### src/rtl/step_sequencer.sv
// Command-driven step sequencer: issues single-cycle din pulses to the 2-bit
// stepped counter and tracks a mirror of its value, steps issued and abort status.
module step_sequencer #(
    parameter int unsigned CNT_W = 2,
    parameter int unsigned LEN_W = 8,
    parameter int unsigned GAP_W = 4
) (
    input  logic             clk,
    input  logic             reset,
    input  logic             i_cmd_valid,
    output logic             o_cmd_ready,
    input  logic [LEN_W-1:0] i_cmd_len,
    input  logic [GAP_W-1:0] i_cmd_gap,
    input  logic             i_abort,
    output logic             o_step,
    output logic [CNT_W-1:0] o_count_mirror,
    output logic             o_wrap,
    output logic             o_busy,
    output logic             o_done,
    output logic             o_aborted,
    output logic [LEN_W-1:0] o_steps_done
);

    localparam logic [CNT_W-1:0] MIRROR_MAX = '1;

    typedef enum logic [1:0] {
        ST_IDLE,
        ST_STEP,
        ST_GAP,
        ST_DONE
    } state_t;

    state_t             r_state;
    logic [LEN_W-1:0]   r_remaining;
    logic [GAP_W-1:0]   r_gap;
    logic [GAP_W-1:0]   r_gap_cnt;
    logic [CNT_W-1:0]   r_mirror;
    logic [LEN_W-1:0]   r_steps_done;
    logic               r_cmd_ready;
    logic               r_step;
    logic               r_wrap;
    logic               r_busy;
    logic               r_done;
    logic               r_aborted;

    logic [CNT_W-1:0]   w_mirror_inc;

    assign w_mirror_inc = r_mirror + CNT_W'(1);

    // State and all outputs advance together; outputs are set for the state being entered.
    always_ff @(posedge clk) begin
        if (reset) begin
            r_state      <= ST_IDLE;
            r_remaining  <= '0;
            r_gap        <= '0;
            r_gap_cnt    <= '0;
            r_mirror     <= '0;
            r_steps_done <= '0;
            r_cmd_ready  <= 1'b1;
            r_step       <= 1'b0;
            r_wrap       <= 1'b0;
            r_busy       <= 1'b0;
            r_done       <= 1'b0;
            r_aborted    <= 1'b0;
        end else begin
            r_step <= 1'b0;
            r_wrap <= 1'b0;
            r_done <= 1'b0;

            case (r_state)
                ST_IDLE: begin
                    if (i_cmd_valid) begin
                        r_remaining  <= i_cmd_len;
                        r_gap        <= i_cmd_gap;
                        r_steps_done <= '0;
                        r_aborted    <= 1'b0;
                        r_cmd_ready  <= 1'b0;
                        if (i_cmd_len == '0) begin
                            r_state <= ST_DONE;
                            r_done  <= 1'b1;
                        end else begin
                            r_state <= ST_STEP;
                            r_step  <= 1'b1;
                            r_busy  <= 1'b1;
                            r_wrap  <= (r_mirror == MIRROR_MAX);
                        end
                    end
                end

                ST_STEP: begin
                    // The pulse on the output this cycle is always counted, even under abort.
                    r_mirror     <= w_mirror_inc;
                    r_steps_done <= r_steps_done + LEN_W'(1);
                    r_remaining  <= r_remaining - LEN_W'(1);
                    if (i_abort || (r_remaining == LEN_W'(1))) begin
                        r_state   <= ST_DONE;
                        r_done    <= 1'b1;
                        r_busy    <= 1'b0;
                        r_aborted <= i_abort;
                    end else if (r_gap == '0) begin
                        r_step <= 1'b1;
                        r_wrap <= (w_mirror_inc == MIRROR_MAX);
                    end else begin
                        r_state   <= ST_GAP;
                        r_gap_cnt <= r_gap;
                    end
                end

                ST_GAP: begin
                    if (i_abort) begin
                        r_state   <= ST_DONE;
                        r_done    <= 1'b1;
                        r_busy    <= 1'b0;
                        r_aborted <= 1'b1;
                    end else if (r_gap_cnt == GAP_W'(1)) begin
                        r_state <= ST_STEP;
                        r_step  <= 1'b1;
                        r_wrap  <= (r_mirror == MIRROR_MAX);
                    end else begin
                        r_gap_cnt <= r_gap_cnt - GAP_W'(1);
                    end
                end

                ST_DONE: begin
                    r_state     <= ST_IDLE;
                    r_cmd_ready <= 1'b1;
                end

                default: begin
                    r_state     <= ST_IDLE;
                    r_cmd_ready <= 1'b1;
                    r_busy      <= 1'b0;
                end
            endcase
        end
    end

    assign o_cmd_ready    = r_cmd_ready;
    assign o_step         = r_step;
    assign o_count_mirror = r_mirror;
    assign o_wrap         = r_wrap;
    assign o_busy         = r_busy;
    assign o_done         = r_done;
    assign o_aborted      = r_aborted;
    assign o_steps_done   = r_steps_done;

endmodule

### config.mk
export PLATFORM = asap7
export DESIGN_NAME = step_sequencer
export DESIGN_NICKNAME = d
export VERILOG_FILES = /design/src/rtl/step_sequencer.sv
export SDC_FILE = /design/constraint.sdc
export NUM_CORES = 1
export LEC_CHECK = 0
export CORE_ASPECT_RATIO = 0.9
export CORE_UTILIZATION = 55
export CORNER = WC
export CTS_BUF_LIST = BUFx4_ASAP7_75t_R
export DETAILED_ROUTE_END_ITERATION = 8
export DONT_BUFFER_PORTS = 1
export HOLD_SLACK_MARGIN = 15.0
export PLACE_DENSITY = 0.77
export SLEW_MARGIN = 20
export SYNTH_ARGS = -nofsm -noshare
export SYNTH_HDL_FRONTEND = slang
export SYNTH_SLANG_ARGS = --single-unit
export TNS_END_PERCENT = 30
### constraint.sdc
# times in ps, capacitances in fF
create_clock -name clk -period 429 [get_ports clk]
set_input_delay 42.9 -clock clk [delete_from_list [all_inputs] [get_ports clk]]
set_output_delay 42.9 -clock clk [all_outputs]
set_load 1 [all_outputs]
After elaboration in Yosys (flattened, before gate mapping) --
Index checks and enable logic that the tools add are counted.
Operators by class: add/subtract/negate cells 4, multipliers 0, divide/modulo/power cells 0, order comparisons 0, eq/ne operators 17, shift-type cells 0, multiplexer cells 45, bitwise logic cells 0, reductions and logical operators 15
Operator list (count):
- $pmux 8 s2 | 2
- $mux 1 | 23
- $mux 4 | 4
- $mux 8 | 2
- $ne 2x2->1 const B | 8
- $pmux 1 s3 | 5
- $mux 2 | 6
- $reduce_and 5->1 | 2
- $add 8x1->8 const B | 1
- $eq 2x2->1 const B | 4
- $eq 8x1->1 const B | 1
- $logic_not 8->1 | 1
- $pmux 2 s4 | 1
- $pmux 4 s2 | 1
- $sub 8x1->8 const B | 1
- $ne 3x3->1 const B | 2
- $reduce_and 2->1 | 3
- $reduce_bool 2->1 | 3
- $eq 4x1->1 const B | 1
- $logic_not 4->1 | 1
- $reduce_and 4->1 | 1
- $sub 4x1->4 const B | 1
- $reduce_and 3->1 | 1
- $reduce_bool 3->1 | 1
- other kinds (5) | 5
Storage, ports and cells: bits in registers 34, latch bits 0, bits in writable memories 0, ROM bits 0, input bits 16, word-level logic and storage cells 93, memories 0

Depth between registers and ports, before layout --
Gate-level depths: netlist of run 1.
depth after elaboration 5, depth in mapped cells 8, depth with buffers taken out 5

Worst setup path after synthesis of run 1 --
Ideal clock, no wire load.
kind flip-flop to flip-flop, start point reg r_remaining[4], end point reg r_state[0], library setup time 27.3 ps, arrival time 361.7 ps, path slack 40.0 ps, cell stages (with the launch flop) 7, clock period less this slack 389.0 ps, cell sequence DFFHQNx1 AND4x2 AND4x2 OA21x2 OR2x2 OA211x2 BUFx3
Between the ends: longest elaborated chain between the ends 4, elaborated cells on any way between the ends 6, classes of those cells 2 x eq/ne; 2 x mux; 2 x reduce/logical
RTL lines:
- start, declared | line 34 | logic [LEN_W-1:0] r_remaining;
- start signal, assigned | line 73 | r_remaining <= i_cmd_len;
- start signal, assigned | line 94 | r_remaining <= r_remaining - LEN_W'(1);
- $eq 8x1->1 * | line 95 | if (i_abort || (r_remaining == LEN_W'(1))) begin
- $logic_or 1x1->1 * | line 95
- $mux 2 or $ne 3x3->1 (tied branches)
- $pmux 2 s4 or $reduce_and 3->1 (tied branches)
- end signal, assigned | line 79 | r_state <= ST_DONE;
- end signal, assigned | line 96 | r_state <= ST_DONE;
- end signal, assigned | line 104 | r_state <= ST_GAP;
- end, declared | line 33 | state_t r_state;
Every way passes the cells marked *; elsewhere a longest branch is shown, timed or not. A chain may end at the register's enable or synchronous reset.

Worst setup path after layout of run 1 --
start point reg r_state[1], end point reg r_remaining[7]
Between the ends: longest elaborated chain between the ends 3, elaborated cells on any way between the ends 6, classes of those cells 2 x eq/ne; 1 x mux; 3 x reduce/logical
RTL lines:
- start signal, assigned | line 53 | r_state <= ST_IDLE;
- start signal, assigned | line 79
- start signal, assigned | line 82 | r_state <= ST_STEP;
- $eq 2x1->1 or $logic_not 2->1 (tied branches) | line 70 | case (r_state)
- $reduce_bool 2->1 (no source line) or $ne 2x2->1 (tied branches)
- $reduce_and 2->1 (no source line)
Several ways; a longest one is shown, not always the timed one.

==> metrics.md, run 1 <==
| Metric | Value |
|---|---|
| CTS buffer count | `5` |
| Cell taking the most area after synthesis | `DFFHQNx1` |
| Share of post-route cells with drive strength above 1 | `0.328` |
| Vias/cell | `7.32` |
| Worst Path Max Fanout | `10` |
| # hold bufs at CTS | `16` |
| Die W | `9.70 um` |
| CP max stage cell | `DFFHQNx1` |
| Min cycle time layout | `407 ps` |
| # Post-CTS Setup Buffers | `0` |
| Global-route wire length before repair | `921 um` |
| Worst-Skew Late Latency | `80 ps` |
| Most common cell after layout, fill and taps aside | `DFFHQNx1` |
| CP required | `490 ps` |
| Iter 0 DRT Violations | `72` |
| Total Routing Usage GR | `0.0830` |
| Post-Syn Area per Cell | `0.119 um^2` |
| Top cells by area, synth | `DFFHQNx1 34%, OA211x2 6.0%, NAND2x1 5.4%, AO21x1 4.8%, INVx1 4.8%` |
| Core area | `51.8 um^2` |
| N_diodes | `0` |
| Min-delay worst type | `in2reg` |
| RSZ-0062 raised after global routing | `false` |
| Post-Syn Area | `29.4 um^2` |
| Io pins | `32` |
| Endpoints failing setup | `0` |
| Post-place setup slack | `26.4 ps` |
| FF+latch count, synth | `34` |
| Grt total ovfl | `0` |
| Max clock buf depth | `2` |
| Sequential share of the synthesized area | `0.338` |
| Most frequent cells in the layout | `34 x DFFHQNx1, 32 x INVx1, 26 x BUFx2` |
| Layout Nets | `271` |
| Mapped Cells | `247` |
| Clk sinks | `34` |
| Design Area, Final | `31.2 um^2` |
| CP startpoint kind | `flop` |
| Avg WL per Cell | `1.86 um` |
| Total Wirelength | `569 um` |
| Max Cap Viol | `0` |
| Die H | `8.93 um` |
| Initial Utilization | `0.567` |
| Layout area overhead | `6.41%` |
| Setup CP Type | `reg2reg` |
| Synth unique cells | `34` |
| Setup_tns | `0 ps` |
| DRT antenna net count | `0` |
| Max IR drop VDD | `1.87 mV` |
| Fin. max-slew vios | `0` |
| Measured slew at the worst slew-check pin | `195 ps` |
| Port bufs | `0` |
| Vias in the first global route | `1981` |
| Run status | `complete, no violations` |
| Total Power | `222 uW` |
| Slew Limit Headroom | `0.392` |
| Via count | `2240` |
| Yosys warns | `1` |
| Die area | `86.6 um^2` |
| F_max | `2.46 GHz` |
| Layout Skew | `5.30 ps` |
| Worst setup margin | `22.4 ps` |
| Post-CTS resize count | `0` |
| Area share of the largest cell type after synthesis | `0.338` |
| DP HPWL | `418 um` |
| Root Driver | `BUFx4` |
| Std-Cell Rows | `25` |
| DR pass1 iterations | `2` |
| GPL Wtd Cong | `0.566` |
| Crit path cell chain | `BUFx2, NAND2x1, OR2x2, OA21x2, OA33x2, INVx1` |
| Syn nets | `263` |
| H-tree depth | `2` |
| Final hold viol count | `0` |
| Largest net degree at the start of global routing | `20` |
| Crit path capture type | `flop` |
| Crit path DAT | `468 ps` |
| CTS tree | `built` |
| DR DRC count | `0` |
| Final Cycle Share | `0.948` |
| Reg clk slew, reported paths | `34 ps` |
| Placed Area | `29.2 um^2` |
| WHS | `19.3 ps` |
| Pleak | `0.352 uW` |
| CP peak stage delay | `116 ps` |
| Pwr Density | `7090 nW/um^2` |
[metrics by stage]
step           std cells   util
5_1_grt              306  0.603
3_5_place_dp         280  0.564
2_1_floorplan        247      -
3_3_place_gp         280  0.564
6_report             306  0.603
4_1_cts              304  0.601
[area by class of cell]
class	instances	area, um^2
fill	273	20.5
clock inverter	3	0.204
inverter	34	1.53
sequential	34	9.91
multi-input combinational	153	15.6
timing repair buffer	27	1.98
tap	50	1.46
clock buffer	5	0.510
[path summary, 6_finish.rpt]
path	endpoint	startpoint	slack, ps	cells past startpoint
worst min-delay path	r_remaining[0]	i_cmd_len[0]	19	3
worst max register to register	r_remaining[7]	r_state[1]	22	6
worst max-delay path	r_remaining[7]	r_state[1]	22	6
worst min register to register	o_cmd_ready	o_cmd_ready	78	1
[critical path: cells and delay by family (launching register included)]
| family | cells | cell delay, ps |
|---|---|---|
| AND/OR/NAND/NOR | 2 | 94 |
| buffers and inverters | 2 | 83 |
| AO/OA/AOI/OAI | 2 | 93 |
| flip-flops | 1 | 116 |
[cells by family (layout without fill, tap and decap cells)]
group / count (synthesis) / count (layout) / share of synthesized area
simple gates: 80 / 80 / 0.252
compound gates: 72 / 72 / 0.275
buf+inv: 60 / 69 / 0.130
flops: 34 / 34 / 0.338
xor+xnor: 1 / 1 / 0.00546
[power by group]
part	leakage (uW)	switching, uW	total (uW)	internal (uW)
Combinational	0.250	41.0	80.2	38.9
Clock	0.0111	26.0	44.3	18.4
Sequential	0.0919	8.57	97.0	88.3
Total	0.352	75.6	222	146
[cells in the mapped netlist]
library cell   n
AND2x2         4
OA33x2         1
BUFx2         18
XNOR2x2        1
AND3x1         9
BUFx4f         1
AOI21x1        7
OA211x2       15
BUFx3          3
INVx3          1
OA22x2         1
OR2x2          5
OR4x1          8
OR4x2          1
NAND2x2        1
AND4x2         3
OAI21x1        7
AO22x1         1
AND4x1         7
AO32x1         6
BUFx6f         4
OR3x1         15
DFFHQNx1      34
AO21x1        16
INVx1         32
NOR2x1         9
AOI211x1       1
AO33x2         1
OA21x2        13
AO221x1        1
OAI22x1        1
OA221x2        1
INVx2          1
NAND2x1       18
[layer usage]
layer  vias to the layer above  routed length (um)  global-route usage
M1                         871                   -                   -
M2                        1171                 221               0.198
M3                         171                 249               0.148
M4                          27                  69              0.0293
M5                           0                  28              0.0302
M6                           0                   0                   0
M7                           -                   0                   0
[registers in the layout (all words and copies together), names as in the netlist]
name            flops
r_gap               4
o_steps_done        8
r_remaining         8
r_gap_cnt           4
o_done              1
o_aborted           1
o_wrap              1
o_cmd_ready         1
r_state             2
o_count_mirror      2
o_busy              1
o_step              1
(Power assumes the default switching activity.)
==> run 2, diff against run 1 <==
Settings changed: CTS_CLUSTER_DIAMETER from default to 30, RECOVER_POWER from default to 100.
==> run 2 against run 1 <==
  * Total power is essentially flat
  * First-iteration DRC count down 9.7%
  * Non-clock buffer count did not move
  * Clock-buffer cell count unchanged
  * Cell count stayed put
  * Clock power about the same
  * Utilization shrank 0.056 points
  * Sequential power is essentially flat
  * Clock skew shrank 0.12 ps
  * Sequential share of layout area hardly changed
  * Hold slack worse by 0.23 ps
  * Global-route usage is the same
  * Critical path type unchanged
  * Largest cell class unchanged
  * Largest power group unchanged
==> metrics.md, run 2 (synthesized netlist as in run 1, its figures left out) <==
| Metric | Value |
|---|---|
| WHS | `19.0 ps (was 19.3 ps)` |
| Final hold viol count | `0 (unchanged)` |
| Root Driver | `BUFx4 (unchanged)` |
| CP required | `490 ps (about the same)` |
| Max Cap Viol | `0 (unchanged)` |
| Pwr Density | `7100 nW/um^2 (was 7090 nW/um^2)` |
| Clock share of power | `0.200 (about the same)` |
| Placed instance count | `280 (unchanged)` |
| Worst Path Max Fanout | `10 (unchanged)` |
| Final Cycle Share | `0.952 (was 0.948)` |
| RSZ-0062 raised after global routing | `false (unchanged)` |
| Total Routing Usage GR | `0.0830 (unchanged)` |
| Grt total ovfl | `0 (unchanged)` |
| # hold bufs at CTS | `16 (unchanged)` |
| Max IR drop VDD | `1.88 mV (was 1.87 mV)` |
| Std-Cell Rows | `25 (unchanged)` |
| Layout Skew | `5.18 ps (was 5.30 ps)` |
| WL M4 | `65 um (was 69 um)` |
| Most frequent cells in the layout | `34 x DFFHQNx1, 32 x INVx1, 26 x BUFx2 (unchanged)` |
| CP startpoint kind | `flop (unchanged)` |
| Setup CP Type | `reg2reg (unchanged)` |
| Int Power | `145 uW (was 146 uW)` |
| Total Wirelength | `568 um (was 569 um)` |
| Post-place setup slack | `26.4 ps (unchanged)` |
| Combinational share of power | `0.361 (was 0.362)` |
| Part of the power in registers | `0.438 (about the same)` |
| Measured slew at the worst slew-check pin | `194 ps (was 195 ps)` |
| Slew Limit Headroom | `0.392 (about the same)` |
| Iter 0 DRT Violations | `65 (was 72)` |
| Reg clk slew, reported paths | `34 ps (about the same)` |
| Switching Fraction | `0.342 (was 0.341)` |
| Pleak | `0.351 uW (was 0.352 uW)` |
| CTS tree | `built (unchanged)` |
| Min cycle time layout | `408 ps (was 407 ps)` |
| DP HPWL | `418 um (unchanged)` |
| Setup crit start | `r_state[1] (unchanged)` |
| Min-delay worst type | `in2reg (unchanged)` |
| Worst-Skew Late Latency | `80 ps (about the same)` |
| Vias in the first global route | `1981 (unchanged)` |
| CTS buffer count | `5 (unchanged)` |
| Global-route wire length before repair | `921 um (unchanged)` |
| DR DRC count | `0 (unchanged)` |
| Via count | `2249 (was 2240)` |
| Initial Utilization | `0.567 (unchanged)` |
| Crit path capture type | `flop (unchanged)` |
| Run status | `complete, no violations (unchanged)` |
| Port bufs | `0 (unchanged)` |
| Min-Delay Endpoint | `r_remaining[0] (unchanged)` |
| F_max | `2.45 GHz (was 2.46 GHz)` |
| Die W | `9.70 um (unchanged)` |
| HP Start | `i_cmd_len[0] (unchanged)` |
| DR pass1 iterations | `4 (was 2)` |
| Wire length on M3 | `249 um (unchanged)` |
| Setup_tns | `0 ps (unchanged)` |
| Fin. max-slew vios | `0 (unchanged)` |
| Die area | `86.6 um^2 (unchanged)` |
| Top sig layer | `M5 (unchanged)` |
| Avg WL per Cell | `1.86 um (about the same)` |
| Core area | `51.8 um^2 (unchanged)` |
| Endpoints failing setup | `0 (unchanged)` |
| H-tree depth | `2 (unchanged)` |
| NetSw | `75.7 uW (was 75.6 uW)` |
| Crit path DAT | `469 ps (was 468 ps)` |
| Vias/cell | `7.35 (was 7.32)` |
| Post-CTS resize count | `0 (unchanged)` |
| WL M2 | `223 um (was 221 um)` |
| Clk sinks | `34 (unchanged)` |
| Max clock buf depth | `2 (unchanged)` |
| R2r startpoint | `r_state[1] (unchanged)` |
| Worst setup margin | `20.8 ps (was 22.4 ps)` |
| FF-to-FF End | `r_remaining[7] (unchanged)` |
| Io pins | `32 (unchanged)` |
| Largest net degree at the start of global routing | `20 (unchanged)` |
| Non-filler cells, final | `306 (unchanged)` |
| Share of post-route cells with drive strength above 1 | `0.320 (was 0.328)` |
| Die H | `8.93 um (unchanged)` |
| N_diodes | `0 (unchanged)` |
| Layout Nets | `271 (unchanged)` |
| Layout area overhead | `6.31% (was 6.41%)` |
| # Post-CTS Setup Buffers | `0 (unchanged)` |
| R2R setup slack | `21 ps (was 22 ps)` |
| Most common cell after layout, fill and taps aside | `DFFHQNx1 (unchanged)` |
| Hold depth | `3 (unchanged)` |
| FF-to-FF path depth | `6 (unchanged)` |
| GPL Wtd Cong | `0.566 (unchanged)` |
| DRT antenna net count | `0 (unchanged)` |
run 2: cell types whose count changed in the layout (fill, tap and decap cells not counted):
| cell | before | now |
|---|---|---|
| AND4x2 | 3 | 1 |
| AND4x1 | 7 | 9 |
run 2: through the flow:
step / util / area, um^2 / power (uW)
after floorplan: - / 29.3 / 176
after global placement: 0.564 / 29.2 / 175
after detailed placement: 0.564 / 29.2 / 176
after CTS: 0.601 / 31.1 / 221
after global routing: 0.603 / 31.2 / 229
final: 0.603 / 31.2 / 221
run 2: how the worst max path moves through the flow:
| stage | end |
|---|---|
| after floorplan | r_state[0] |
| after global placement | r_remaining[7] |
| after detailed placement | r_remaining[7] |
| after CTS | r_remaining[7] |
| after global routing | r_remaining[7] |
| final | r_remaining[7] |
run 2: power groups by stage:
| stage | clock, uW | sequential (uW) | combinational (uW) |
|---|---|---|---|
| after global routing | 47.2 | 97.4 | 83.9 |
| final | 44.4 | 97.0 | 80.0 |
| after global placement | 0 | 99.7 | 75.6 |
| after CTS | 44.4 | 96.9 | 79.5 |
| after floorplan | 0 | 99.0 | 76.6 |
| after detailed placement | 0 | 99.8 | 75.8 |
run 2: final cells by class:
type | count | area [um^2]
clock inverter | 3 | 0.204
timing repair buffer | 27 | 1.98
sequential | 34 | 9.91
multi-input combinational | 153 | 15.6
clock buffer | 5 | 0.510
tap | 50 | 1.46
fill | 274 | 20.6
inverter | 34 | 1.53
run 2: critical path, cell delays in order, from the launching register on:
cell and delay [ps]:
DFFHQNx1 117, BUFx2 68, NAND2x1 36, OR2x2 59
OA21x2 36, OA33x2 57, INVx1 15
run 2: per-layer routing:
metal	GRT usage	vias up
M1	-	871
M2	0.198	1182
M3	0.148	171
M4	0.0293	25
M5	0.0302	0
M6	0	0
M7	0	-
